[config.mk]
export PLATFORM = asap7
export DESIGN_NAME = switch_conditioner
export DESIGN_NICKNAME = d
export VERILOG_FILES = /design/src/rtl/switch_conditioner_pkg.sv /design/src/rtl/switch_channel.sv /design/src/rtl/switch_conditioner.sv
export SDC_FILE = /design/constraint.sdc
export NUM_CORES = 1
export LEC_CHECK = 0
export ABC_AREA = 1
export BUFFER_PORTS_ARGS = -buffer_cell BUFx2_ASAP7_75t_R
export CAP_MARGIN = 20
export CORE_MARGIN = 2.5
export CORE_UTILIZATION = 45
export CORNER = WC
export CTS_CLUSTER_DIAMETER = 8
export DETAILED_ROUTE_END_ITERATION = 16
export GPL_TIMING_DRIVEN = 0
export PLACE_DENSITY_LB_ADDON = 0.1
export SLEW_MARGIN = 20
export SYNTH_ARGS = -nofsm -noshare
export SYNTH_HDL_FRONTEND = slang
export SYNTH_SLANG_ARGS = --single-unit
[constraint.sdc]
# times in ps, capacitances in fF
create_clock -name clk -period 600 [get_ports clk]
set_clock_uncertainty 20 [all_clocks]
set_input_delay 30 -clock clk [delete_from_list [all_inputs] [get_ports clk]]
set_output_delay 30 -clock clk [all_outputs]
set_load 1 [all_outputs]
[src/rtl/switch_conditioner_pkg.sv]
// Shared washer panel definitions: switch channel indices and tick divider helpers.
package switch_conditioner_pkg;

    localparam int CH_POWER = 0;
    localparam int CH_START = 1;
    localparam int CH_MODEL = 2;
    localparam int CH_ADD   = 3;
    localparam int CH_ORDER = 4;
    localparam int CH_CLEAN = 5;

    localparam int CLK_HZ_DEFAULT = 100_000_000;
    localparam int TICK_DIV       = CLK_HZ_DEFAULT / 1000;

    function automatic int tick_div(input int clk_hz);
        return clk_hz / 1000;
    endfunction

    // Counter width that never collapses to zero bits.
    function automatic int cnt_w(input int n);
        return (n > 1) ? $clog2(n) : 1;
    endfunction

endpackage

[src/rtl/switch_channel.sv]
// One panel switch: two-flop sync, tick-based debounce, edge/toggle pulses and long-hold detect.
module switch_channel
    import switch_conditioner_pkg::*;
#(
    parameter int DB_MS   = 20,
    parameter int HOLD_MS = 1000
) (
    input  logic clk,
    input  logic reset,
    input  logic tick_i,
    input  logic sw_i,
    output logic level_o,
    output logic rise_o,
    output logic fall_o,
    output logic hold_o,
    output logic toggle_o
);

    localparam int DW = cnt_w(DB_MS);
    localparam int HW = $clog2(HOLD_MS + 1);

    logic [1:0]    sync_q;
    logic          sync;
    logic [DW-1:0] db_cnt_q, db_cnt_d;
    logic [HW-1:0] hold_cnt_q, hold_cnt_d;
    logic          level_q, level_d;
    logic          rise_q, rise_d;
    logic          fall_q, fall_d;
    logic          hold_q, hold_d;
    logic          tog_q, tog_d;

    assign sync = sync_q[1];

    always_comb begin
        db_cnt_d   = db_cnt_q;
        hold_cnt_d = hold_cnt_q;
        level_d    = level_q;
        rise_d     = 1'b0;
        fall_d     = 1'b0;
        hold_d     = 1'b0;
        tog_d      = tog_q;

        // Any cycle of agreement wipes the disagreement run, so glitches leave no trace.
        if (sync == level_q) begin
            db_cnt_d = '0;
        end else if (tick_i) begin
            if (db_cnt_q == DW'(DB_MS - 1)) begin
                level_d  = sync;
                db_cnt_d = '0;
                rise_d   = sync;
                fall_d   = ~sync;
            end else begin
                db_cnt_d = db_cnt_q + DW'(1);
            end
        end

        if (rise_d) tog_d = ~tog_q;

        if (!level_q) begin
            hold_cnt_d = '0;
        end else if (tick_i && (hold_cnt_q != HW'(HOLD_MS))) begin
            hold_cnt_d = hold_cnt_q + HW'(1);
            hold_d     = (hold_cnt_d == HW'(HOLD_MS));
        end
    end

    always_ff @(posedge clk) begin
        if (!reset) begin
            sync_q     <= '0;
            db_cnt_q   <= '0;
            hold_cnt_q <= '0;
            level_q    <= 1'b0;
            rise_q     <= 1'b0;
            fall_q     <= 1'b0;
            hold_q     <= 1'b0;
            tog_q      <= 1'b0;
        end else begin
            sync_q     <= {sync_q[0], sw_i};
            db_cnt_q   <= db_cnt_d;
            hold_cnt_q <= hold_cnt_d;
            level_q    <= level_d;
            rise_q     <= rise_d;
            fall_q     <= fall_d;
            hold_q     <= hold_d;
            tog_q      <= tog_d;
        end
    end

    assign level_o  = level_q;
    assign rise_o   = rise_q;
    assign fall_o   = fall_q;
    assign hold_o   = hold_q;
    assign toggle_o = tog_q;

endmodule

[src/rtl/switch_conditioner.sv]
// Washer panel switch front end: shared 1 kHz prescaler feeding one conditioner per switch.
module switch_conditioner
    import switch_conditioner_pkg::*;
#(
    parameter int N_CH    = 6,
    parameter int CLK_HZ  = 100_000_000,
    parameter int DB_MS   = 20,
    parameter int HOLD_MS = 1000
) (
    input  logic            clk,
    input  logic            reset,
    input  logic [N_CH-1:0] sw_in,
    output logic [N_CH-1:0] sw_level,
    output logic [N_CH-1:0] sw_rise,
    output logic [N_CH-1:0] sw_fall,
    output logic [N_CH-1:0] sw_hold,
    output logic [N_CH-1:0] sw_toggle,
    output logic            ms_tick
);

    localparam int DIV = tick_div(CLK_HZ);
    localparam int PW  = cnt_w(DIV);

    logic [PW-1:0] pre_q, pre_d;

    always_comb begin
        pre_d = pre_q + PW'(1);
        if (pre_q == PW'(DIV - 1)) pre_d = '0;
    end

    always_ff @(posedge clk) begin
        if (!reset) pre_q <= '0;
        else        pre_q <= pre_d;
    end

    assign ms_tick = (pre_q == PW'(DIV - 1));

    for (genvar g = 0; g < N_CH; g++) begin : g_ch
        switch_channel #(
            .DB_MS  (DB_MS),
            .HOLD_MS(HOLD_MS)
        ) u_ch (
            .clk     (clk),
            .reset   (reset),
            .tick_i  (ms_tick),
            .sw_i    (sw_in[g]),
            .level_o (sw_level[g]),
            .rise_o  (sw_rise[g]),
            .fall_o  (sw_fall[g]),
            .hold_o  (sw_hold[g]),
            .toggle_o(sw_toggle[g])
        );
    end

endmodule
# Word-level counts from Yosys, hierarchy flattened
# Cells that the tools add are included.
[word_totals] in_bits=8 wordCells=174 reg_bits=149 out_inout_bits=31
[classes] mux=24 n_addsub=13 eq_ne=25 n_bitwise=26 n_reduce_logical=37
[ops] operator="10-bit by 1-bit adder with 10-bit output (second input constant)" count=6
[ops] operator="10-bit == test (second input constant)" count=6
[ops] operator="10-bit inequality test (second input constant)" count=6
[ops] operator="3-bit AND reduction" count=12
[ops] operator="5-bit by 1-bit adder with 5-bit output (second input constant)" count=6
[ops] operator="5-bit == test (second input constant)" count=6
[ops] operator="5-bit two-way mux" count=6
[ops] operator="1-bit inverter" count=26
[ops] operator="4-bit OR reduction" count=6
[ops] operator="1-bit two-way mux" count=18
[ops] operator="17-bit by 1-bit adder with 17-bit output (second input constant)" count=1
[ops] operator="17-bit == test (second input constant)" count=1
[ops] operator="2-bit OR reduction" count=7
[ops] operator="2-bit AND reduction" count=6
[ops] operator="1-bit == test" count=6
[ops] operator="1-bit logical AND" count=6

# Depth between registers and ports, before layout
# Gate-level depths: netlist of the first run.
[logic_depth] depth_word=4 ltp_mapped=10

# Modules after synthesis
# A second synthesis of the first run with hierarchy kept.
[hier_totals] cells_unflattened=990 hier_area_um2=123.522
[modules_own_cells] mod="switch_channel" area_per_inst_um2=17.919 instances=6 cells_per_inst=145 seq_area_each_um2=6.415
[modules_own_cells] mod="switch_conditioner" area_per_inst_um2=16.009 instances=1 cells_per_inst=120 seq_area_each_um2=4.957

# Worst setup path before layout of the first run
# Ideal clock, no wire load.
[synth_timing] path_kind="register -> register" startpoint="reg pre_q[12]" endpoint="reg pre_q[4]" required_time_ps=551.1 t_arrival_ps=420.3 n_path_buf=1 slack_ps=130.8 stages_incl_launch_ff=9 setup_time_ps=28.9 path_cell_list="DFFHQNx1 -> AND2x2 -> NAND2x1 -> NOR2x2 -> NAND2x2 -> NAND2x2 -> INVx2 -> BUFx6f -> AND3x4"
[synth_between] elab_chain_len=2
[synth_lines] item="start, declared" line="switch_conditioner.sv:24" source="logic [PW-1:0] pre_q, pre_d;"
[synth_lines] item="start signal, assigned" line="switch_conditioner.sv:33" source="else pre_q <= pre_d;"
[synth_lines] item="17-bit == test" line="switch_conditioner.sv:28" source="if (pre_q == PW'(DIV - 1)) pre_d = '0;"
[synth_lines] item="2-bit OR reduction (no source line)"
# No other way between the ends.
# A chain may end at the register's enable or synchronous reset.

# Worst setup path in the final report of the first run
[layout_timing] startpoint="reg pre_q[9]" endpoint="out ms_tick"
[layout_between] elab_chain_len=1
[layout_lines] item="17-bit == test" line="switch_conditioner.sv:36" source="assign ms_tick = (pre_q == PW'(DIV - 1));"
[layout_lines] item="end, declared" line="switch_conditioner.sv:18" source="output logic ms_tick"
# No other way between the ends.

==> impl_results.md, run 1 <==
* Worst Path Arrival at 519 ps
* TritonCTS buffer count at 17
* Worst R2R Path Depth at 8
* Xor-xnor portion of the synthesized cell area at 4.17%
* CP Capture Point: ms_tick
* Skew-Pair Late Insertion Delay at 128 ps
* Adder-cell area share of the yosys netlist at 0%
* WL/cell at 1.76 µm
* Horizontal die dimension at 21.5 µm
* Slowest stage delay, CP at 98 ps
* WHS Path Cells at 6
* Mapped Nets at 1006
* Power Density at 3680 nW/µm²
* CTS Buffer Depth at 2
* Routed Antenna Nets at 0
* Buffers on Ports at 38
* All-Layer GR Usage at 5.73%
* Fmax at 1.76 GHz
* Antenna cells at 0
* Area of the multi-input gates at 69.1 µm²
* CP Depth at 7
* # nets final at 1094
* RR Startpoint: pre_q[12]
* Power Total at 0.000509 W
* RSZ-0062 raised after global routing: no
* CTS root buffer: BUFx4
* Startpoint types: flop
* H-Tree Depth at 4
* Final Max Slew Viols at 0
* Post-Syn Area per Cell at 0.123 µm²
* # rows at 60
* Yosys warns at 1
* Worst-case vdd ir drop at 0.00235 V
* Fraction of layout cells with a size suffix above 1 at 25.7%
* Synth cell types at 32
* Final cycle utilization of the critical path at 94.8%
* Worst Tran Pin Value at 168 ps
* CP startpoint: pre_q[9]
* Final Hold Vio Count at 0
* Cell Area, Synth at 123 µm²
* Drt initial violations at 169
* Drt total wl at 2150 µm
* Largest net degree at the start of global routing at 17
* Placer Congestion at 0.539
* Critical path buffers and inverters at 4
* Starting Density at 46.2%
* Post-synthesis sequential area ratio at 35.3%
* Clock-pin transition on the worst setup and hold timing paths at 25 ps
* Hpwl dp at 1570 µm
* Num Clock Sinks at 149
* Vias per cell at 6.37
* WS Path Type: reg -> out
* Core ar. at 267 µm²
* Ordered cell list for the critical path: NOR2x2 -> INVx1 -> NOR3x1 -> NAND3x2 -> INVx2 -> BUFx3 -> BUFx2
* Worst Path Required at 550 ps
* Pre-Repair DR Iteration Count at 3
* Largest family of logic cells by synthesized area: simple AND/OR/NAND/NOR gates
* Gate Count Post-Synth at 998
* Final setup violation count at 0
* DRC viols at 0
* Clock period minus worst slack at 569 ps
* Worst slew margin at 47.4%
* Vias in the first global route at 7205
* I/O Pins at 39
* Setup slack, reg-to-reg at 55 ps
* Post-synthesis simple-gate area fraction at 37.0%
* Crit end category: output port
* FF-to-FF End: g_ch[3].u_ch.hold_cnt_q[0]
* Remaining global-route overflow at 0
* Die area at 464 µm²
* Maxcap violations at 0
* CP max FO at 10
* Die height at 21.5 µm
* Worst hold path type: in -> reg
* Status: completed
* Area Growth Syn to Fin at 12.2%
* Via count at 7768
* Setup TNS at 0 ps
* Fillers at 1435
* Top cell family by delay on the critical path: buffers and inverters
* Register area at 43.4 µm²
* First-pass GRT wire length at 3490 µm
* Compound-Gate Fraction of Synth Area at 14.9%
* Pleak at 1750 nW
* Synthesis-stage register bit count at 149
* CTS tree: done
* Slowest-stage cell, CP: DFFHQNx1
cells in the mapped netlist:
master | count | area, µm²
DFFHQNx1 | 149 | 43.4
INVx1 | 149 | 6.52
NOR2x1 | 141 | 12.3
NAND2x1 | 89 | 7.79
AND3x1 | 64 | 5.60
AOI21x1 | 50 | 5.83
AO21x1 | 41 | 3.59
AND2x2 | 40 | 3.50
BUFx2 | 36 | 2.62
OAI21x1 | 29 | 3.38
NAND3x1 | 26 | 4.17
XOR2x2 | 25 | 4.01
OA21x2 | 24 | 2.45
OR3x1 | 24 | 2.10
AND4x1 | 20 | 2.04
NOR3x1 | 15 | 2.41
AOI211x1 | 13 | 2.27
AND3x4 | 10 | 2.04
XNOR2x2 | 7 | 1.12
BUFx3 | 6 | 0.525
NOR2x2 | 6 | 0.875
OR2x2 | 6 | 0.525
BUFx6f | 5 | 0.729
NAND2x2 | 5 | 0.729
AOI221x1 | 4 | 0.816
INVx2 | 4 | 0.233
AND2x4 | 2 | 0.292
AND5x1 | 2 | 0.233
NAND3x2 | 2 | 0.583
OR4x1 | 2 | 0.204
AND3x2 | 1 | 0.102
BUFx4f | 1 | 0.117
through the flow:
step                cells  hold WS, ps  instance area, µm²  setup slack [ps]  util [%]
finish               1219         15.9                 138              30.9      51.8
floorplan             998         19.6                 123               131         -
CTS                  1217         13.1                 138              9.38      51.7
global route         1219         8.24                 138             0.685      51.8
global placement     1156         45.4                 129              70.3      48.5
detailed placement   1156         45.5                 129              69.7      48.5
cells in the final DEF (no fill, tap or decap), types with 26 or more instances in the layout:
cell      count
INVx1       149
DFFHQNx1    149
NOR2x1      140
AND2x2       40
NAND3x1      26
AOI21x1      50
OAI21x1      29
AO21x1       41
BUFx2       106
AND3x1       64
NAND2x1      89
layer usage:
layer	global-route usage, %	routed length, µm	vias up
M7	0	0	-
M6	0	0	0
M5	1.37	40	0
M4	1.65	111	42
M3	11.3	1040	215
M2	13.5	958	4159
M1	-	-	3352
logic make-up (layout without fill, tap and decap cells):
kind of cell    count (synthesis)  count (layout)
flops                         149             149
buf+inv                       201             302
compound gates                161             161
simple gates                  455             455
xor+xnor                       32              32
worst min-delay path: cells and delay by family:
family,cells,cell delay (ps)
buffers and inverters,5,127
AND/OR/NAND/NOR,1,27
cell type report:
| type | instances | share of cell area [%] |
|---|---|---|
| clock buffers | 27 | 4.37 |
| clock inverters | 5 | 0.316 |
| inverters | 153 | 4.88 |
| repair buffers | 69 | 3.64 |
| plain buffers | 48 | 2.89 |
| flip-flops and latches | 149 | 31.4 |
| multi-input cells | 648 | 49.9 |
| well taps | 120 | 2.53 |
timing repair:
item,in CTS,in global routing
pin swaps,1,0
resized for setup,0,1
hold buffers,28,0
hold endpoints to repair,25,0
cloned,0,0
endpoints found under the setup margin,1,1
setup buffers,1,2
where the power goes:
part	leakage (nW)	internal, W	switching, W
combinational	1240	0.00000515	0.00000529
sequential	377	0.000233	0.00000105
clock	134	0.000170	0.0000936
total	1750	0.000408	0.0000999
state kept, by name, summed over array words and instances (netlist names):
signal / cells
g_ch.u_ch.level_o: 6
g_ch.u_ch.rise_o: 6
g_ch.u_ch.toggle_o: 6
g_ch.u_ch.hold_o: 6
g_ch.u_ch.sync_q: 12
g_ch.u_ch.hold_cnt_q: 60
g_ch.u_ch.db_cnt_q: 30
pre_q: 17
g_ch.u_ch.fall_o: 6
worst min path at each step:
stage          slack (ps)                     end  startpoint
6_report               16  g_ch[0].u_ch.sync_q[0]    sw_in[0]
5_1_grt                 8  g_ch[2].u_ch.sync_q[0]    sw_in[2]
4_1_cts                13  g_ch[0].u_ch.sync_q[0]    sw_in[0]
3_5_place_dp           45  g_ch[2].u_ch.sync_q[0]    sw_in[2]
3_3_place_gp           45  g_ch[1].u_ch.sync_q[0]    sw_in[1]
2_1_floorplan          20  g_ch[0].u_ch.sync_q[0]    sw_in[0]
No activity file was read; power rests on OpenSTA's default activity.
==> run 2, diff against run 1 <==
--- a/config.mk
+++ b/config.mk
@@ -14,8 +14,11 @@
 export CTS_CLUSTER_DIAMETER = 8
 export DETAILED_ROUTE_END_ITERATION = 16
 export GPL_TIMING_DRIVEN = 0
+export HOLD_SLACK_MARGIN = 12.0
 export PLACE_DENSITY_LB_ADDON = 0.1
 export SLEW_MARGIN = 20
 export SYNTH_ARGS = -nofsm -noshare
 export SYNTH_HDL_FRONTEND = slang
+export SYNTH_HIERARCHICAL = 1
+export SYNTH_MINIMUM_KEEP_SIZE = 0
 export SYNTH_SLANG_ARGS = --single-unit
==> run 2 against run 1 <==
Compared with the run above:
- register-to-register slack got worse by 30 ps
- worst setup slack worse by 6.3 ps
- hold slack improved by 2.7 ps
- largest power group unchanged
- total power is 6.1% higher
- count of clock-buffer cells in the layout up 3
- fmax fell by 1.1%
==> impl_results.md, run 2 <==
* Worst Path Required at 682 ps
* Synth cell types at 28
* Maxcap violations at 0
* Hpwl dp at 1420 µm
* WL/cell at 1.55 µm
* Asr flop ratio synth at 0%
* Die height at 21.6 µm
* Horizontal die dimension at 21.6 µm
* Final Hold Vio Count at 0
* Num Clock Sinks at 149
* Pleak at 1800 nW
* Min Hold Slack at 18.5 ps
* Top cell type's share of synthesized area at 35.2%
* Fraction of layout cells with a size suffix above 1 at 28.1%
* Post-synthesis sequential area ratio at 35.2%
* WS Path Type: reg -> reg
* Ordered cell list for the critical path: NOR2x2 -> AND2x4 -> NAND3x2 -> NOR2x2 -> BUFx6f -> BUFx6f -> NAND2x1 -> NOR2x1 -> AND4x1 -> INVx1 -> AND4x1
* Most flop-heavy register: g_ch.u_ch/hold_cnt_q
* Clock-pin transition on the worst setup and hold timing paths at 24 ps
* Remaining global-route overflow at 0
* Post-synth top flop: DFFHQNx1
* Area of the multi-input gates at 71.5 µm²
* Fmax at 1.74 GHz
* Place WS at 3.31 ps
* CTS Buffer Depth at 2
* Drt initial violations at 124
* Final Core Density at 52.6%
* Buffers on Ports at 38
* Setup ws final at 24.6 ps
* Gate Count Post-Synth at 990
* Power Density at 3840 nW/µm²
* Routed Antenna Nets at 0
* First-pass GRT wire length at 3260 µm
* Final Max Slew Viols at 0
* Dominant cells by area after synthesis: DFFHQNx1, NOR2x1, NAND2x1
* Status: completed
* Skew-Pair Late Insertion Delay at 127 ps
* Worst slew margin at 39.3%
* Final setup violation count at 0
* Slowest stage delay, CP at 102 ps
* CTS root buffer: BUFx4
* Drt total wl at 1900 µm
* Top Registers: g_ch.u_ch/hold_cnt_q (60), g_ch.u_ch/db_cnt_q (30), pre_q (17)
* Startpoint types: flop
* CP max FO at 8
* Top cell family by delay on the critical path: simple AND/OR/NAND/NOR gates
* Worst hold path type: in -> reg
* Cell area after layout at 141 µm²
* Commonest non-fill, non-tap cell in the layout: INVx1
* Post-Syn Area per Cell at 0.125 µm²
* Synthesis-stage register bit count at 149
* Worst Path Arrival at 657 ps
* Crit end category: flop
* Area Growth Syn to Fin at 14.0%
* DRC viols at 0
* All-Layer GR Usage at 5.20%
* Antenna cells at 0
* Via count at 7502
* Largest net degree at the start of global routing at 25
* Dominant cell type by area after synthesis: DFFHQNx1
* Vias per cell at 6.12
* Worst-case vdd ir drop at 0.00248 V
* Post-DP Area at 130 µm²
* CTS tree: done
* Post-synth top cells: INVx1, DFFHQNx1, NOR2x1
* TritonCTS buffer count at 17
* Slowest-stage cell, CP: DFFHQNx1
* Mapped Nets at 998
* Power Total at 0.000541 W
* Clock period minus worst slack at 575 ps
* Placer Congestion at 0.516
* I/O Pins at 39
* Most frequent cells in the layout: INVx1, DFFHQNx1, NOR2x1, NAND2x1, BUFx2
* Fillers at 1434
* Most common cell in the netlist: INVx1
* # nets final at 1100
* # rows at 60
* Final cycle utilization of the critical path at 95.9%
* Core ar. at 268 µm²
* Vias in the first global route at 7297
* Critical path buffers and inverters at 3
* Starting Density at 46.1%
* Largest register FFs at 60
* Pre-Repair DR Iteration Count at 3
* Cell Area, Synth at 124 µm²
* H-Tree Depth at 4
* Register area at 43.4 µm²
* Die area at 465 µm²
* Worst Tran Pin Value at 194 ps
* Yosys warns at 38
[run 2: cell types whose count changed in the layout (fill, tap and decap cells not counted), moves of 10 or more]
| cell | change |
|---|---|
| AND2x4 | +11 |
| AND3x1 | -22 |
| AND3x4 | -10 |
| AO21x1 | -34 |
| BUFx2 | -26 |
| INVx1 | +19 |
| NAND2x1 | +36 |
| NOR2x1 | -15 |
| NOR2x2 | +32 |
| OAI21x1 | +26 |
| OR3x1 | -23 |
[run 2: worst reg2reg max path, stage delays in order, from the launching register on]
cell and delay [ps]:
DFFHQNx1 102, NOR2x2 37, AND2x4 43, NAND3x2 26, NOR2x2 39, BUFx6f 47, BUFx6f 39, NAND2x1 38
NOR2x1 27, AND4x1 52, INVx1 37, AND4x1 49
[run 2: what timing repair did]
| item | 4_1_cts | 5_1_grt |
|---|---|---|
| gates resized for setup | 0 | 2 |
| hold endpoints to repair | 22 | 4 |
| setup buffers | 0 | 11 |
| hold buffers | 27 | 4 |
| endpoints found under the setup margin | 0 | 12 |
[run 2: layout make-up]
type / instances / area share, %
Tap cell: 120 / 2.49
Clock inverter: 2 / 0.135
Clock buffer: 30 / 5.09
Timing Repair Buffer: 83 / 4.45
Multi-Input combinational cell: 658 / 50.8
Sequential cell: 149 / 30.9
Buffer: 2 / 0.290
Inverter: 181 / 5.88
[run 2: cell families after synthesis]
family / synth area share (%)
DFF: 35.2
and+or+nand+nor: 38.5
xor gates and xnor gates: 4.28
AOI/OAI and AO/OA: 15.1
buffers and inverters: 7.02
[run 2: where the power goes]
group | switching (W) | internal (W)
sequential | 0.00000127 | 0.000233
clock | 0.0000932 | 0.000201
combinational | 0.00000561 | 0.00000531
total | 0.000100 | 0.000439
[run 2: per-layer routing]
metal	routed length, µm	track usage [%]
M2	857	12.1
M3	908	10.2
M4	103	1.89
M5	33	1.07
M6	0	0
M7	0	0
[run 2: final timing paths]
path	startpoint	end	slack (ps)	cells past startpoint
hold reg to reg	g_ch[5].u_ch/sync_q[0]	g_ch[5].u_ch/sync_q[1]	46	1
hold / removal	sw_in[5]	g_ch[5].u_ch/sync_q[0]	19	6
setup / recovery	pre_q[0]	g_ch[5].u_ch/db_cnt_q[2]	25	11
setup reg to reg	pre_q[0]	g_ch[5].u_ch/db_cnt_q[2]	25	11
[run 2: through the flow]
stage / TNS (ps) / std cells
finish: 0 / 1225
floorplan: 0 / 990
global route: -0.464 / 1225
CTS: 0 / 1210
detailed placement: 0 / 1151
global placement: -433 / 1148
==> run 3, diff against run 2 <==
--- a/config.mk
+++ b/config.mk
@@ -8,7 +8,7 @@
 export ABC_AREA = 1
 export BUFFER_PORTS_ARGS = -buffer_cell BUFx2_ASAP7_75t_R
 export CAP_MARGIN = 20
-export CORE_MARGIN = 2.5
+export CORE_MARGIN = 1
 export CORE_UTILIZATION = 45
 export CORNER = WC
 export CTS_CLUSTER_DIAMETER = 8
==> run 3 against run 2 <==
Compared with the run above:
- sequential share of layout area is 0.31 points higher
- critical path depth decreased by 1
- hold slack gained 1.4 ps
- combinational power down 4%
- via count decreased by 1.5%
- largest power group unchanged
- first-iteration DRC count decreased by 8.9%
- critical endpoint is now g_ch[3].u_ch/db_cnt_q[2]
- critical path type unchanged
==> impl_results.md, run 3 (synthesis results as in run 2) <==
* Drt total wl at 1840 µm
* Flop pwr share at 44.7%
* H-Tree Depth at 4
* Die area at 345 µm²
* Commonest non-fill, non-tap cell in the layout: INVx1
* WL M4 at 84 µm
* Clock network power share at 53.1%
* Hold Crit Start: sw_in[0]
* Hpwl dp at 1370 µm
* Fraction of layout cells with a size suffix above 1 at 27.1%
* M2 Wirelength at 835 µm
* Most flop-heavy register: g_ch.u_ch/hold_cnt_q
* Pleak at 1770 nW
* Power Density at 3770 nW/µm²
* Vias in the first global route at 7229
* First-pass GRT wire length at 3180 µm
* Post_cts resized at 0
* Fmax at 1.75 GHz
* Final Hold Vio Count at 0
* Skew-Pair Late Insertion Delay at 124 ps
* Switching Power at 0.0000995 W
* Worst Tran Pin Value at 175 ps
* Via count at 7387
* CTS Buffer Depth at 2
* Startpoint types: flop
* Ordered cell list for the critical path: NOR2x1 -> NAND3x1 -> NOR2x2 -> BUFx6f -> BUFx10 -> NAND2x1 -> NOR2x1 -> AND4x1 -> INVx1 -> AND4x1
* Clock period minus worst slack at 571 ps
* Top cell family by delay on the critical path: simple AND/OR/NAND/NOR gates
* Area Growth Syn to Fin at 12.8%
* Final cycle utilization of the critical path at 95.1%
* Internal power at 0.000424 W
* TritonCTS buffer count at 17
* Worst Path Required at 679 ps
* Final Max Slew Viols at 0
* Routed Antenna Nets at 0
* Horizontal die dimension at 18.6 µm
* Crit end category: flop
* Setup TNS at 0 ps
* # rows at 61
* Worst slew margin at 45.4%
* Worst-case vdd ir drop at 0.00210 V
* CTS root buffer: BUFx4
* Worst hold path type: in -> reg
* Critical path buffers and inverters at 3
* Placer Congestion at 0.507
* Largest net degree at the start of global routing at 22
* WL/cell at 1.52 µm
* FF-to-FF End: g_ch[3].u_ch/db_cnt_q[2]
* Clock-pin transition on the worst setup and hold timing paths at 25 ps
* Hold Path End: g_ch[0].u_ch/sync_q[0]
* Worst Path Arrival at 650 ps
* Most frequent cells in the layout: INVx1, DFFHQNx1, NOR2x1, NAND2x1, BUFx2
* Maxcap violations at 0
* Pre-Repair DR Iteration Count at 4
* Worst R2R Path Depth at 10
* Num Clock Sinks at 149
* CP max FO at 9
* Drt initial violations at 113
* Status: completed
* Die height at 18.6 µm
* # nets final at 1087
* Largest register FFs at 60
* Sw Ratio at 19.0%
* DRC viols at 0
* Antenna cells at 0
* All-Layer GR Usage at 6.90%
* RSZ-0062 raised after global routing: no
* Wire length on M3 at 900 µm
* Gate power share at 2.2%
* Slowest stage delay, CP at 100 ps
* Vias per cell at 6.08
* CTS tree: done
* RR Startpoint: pre_q[9]
* Setup slack, reg-to-reg at 29 ps
* Buffers on Ports at 38
* Remaining global-route overflow at 0
* Final Core Density at 51.2%
* WS Path Type: reg -> reg
* Slowest-stage cell, CP: DFFHQNx1
* I/O Pins at 39
* Top Registers: g_ch.u_ch/hold_cnt_q (60), g_ch.u_ch/db_cnt_q (30), pre_q (17)
* Starting Density at 45.4%
* WHS Path Cells at 6
* Core ar. at 272 µm²
* Final setup violation count at 0
run 3: how the worst max path moves through the flow:
stage | slack, ps | start | depth (start not counted) | end
CTS | 28 | pre_q[9] | 10 | g_ch[3].u_ch/db_cnt_q[2]
global placement | -30 | pre_q[11] | 9 | g_ch[1].u_ch/db_cnt_q[2]
global route | 7 | pre_q[9] | 10 | g_ch[3].u_ch/db_cnt_q[2]
floorplan | 33 | pre_q[11] | 9 | g_ch[0].u_ch/db_cnt_q[2]
finish | 29 | pre_q[9] | 10 | g_ch[3].u_ch/db_cnt_q[2]
detailed placement | -22 | pre_q[11] | 11 | g_ch[3].u_ch/db_cnt_q[2]
run 3: repair_timing:
item	CTS	global route
setup buffers	2	0
setup endpoints to repair	6	0
hold endpoints to repair	24	1
hold buffers	27	1
run 3: area by class of cell:
cell class | instances | area, µm²
well taps | 122 | 3.56
clock buffers | 28 | 6.60
fillers | 1469 | 133
inverters | 181 | 8.27
flip-flops and latches | 149 | 43.4
clock inverters | 4 | 0.321
multi-input cells | 658 | 71.5
plain buffers | 2 | 0.408
repair buffers | 70 | 5.31
run 3: through the flow:
stage	hold WS (ps)	total power, W	std cells	setup WS (ps)	area [µm²]
2_1_floorplan	13.9	0.000250	990	33.1	124
3_3_place_gp	45.5	0.000252	1150	-30.3	130
3_5_place_dp	45.6	0.000252	1152	-21.7	130
4_1_cts	13.5	0.000529	1213	28.0	139
5_1_grt	13.4	0.000536	1214	7.32	139
6_report	19.9	0.000525	1214	29.2	139
run 3: power groups by stage:
| stage | Combinational (W) | Clock (W) | Sequential, W |
|---|---|---|---|
| finish | 0.0000117 | 0.000279 | 0.000235 |
| global route | 0.0000123 | 0.000289 | 0.000234 |
| CTS | 0.0000118 | 0.000283 | 0.000235 |
| detailed placement | 0.00000935 | 0 | 0.000242 |
| global placement | 0.00000931 | 0 | 0.000242 |
| floorplan | 0.00000729 | 0 | 0.000242 |
run 3: worst register-to-register path, delay by kind of cell (launching register included):
kind / cells / stage delay, ps
flops: 1 / 100
simple gates: 7 / 305
buf+inv: 3 / 122
run 3: per-layer routing:
layer,share of wire (%),up-vias,global-route usage (%)
M1,-,3281,-
M2,45,3936,16.1
M3,49,143,13.9
M4,4.6,27,2.10
M5,1.2,0,1.54
M6,0,0,0
M7,0,-,0
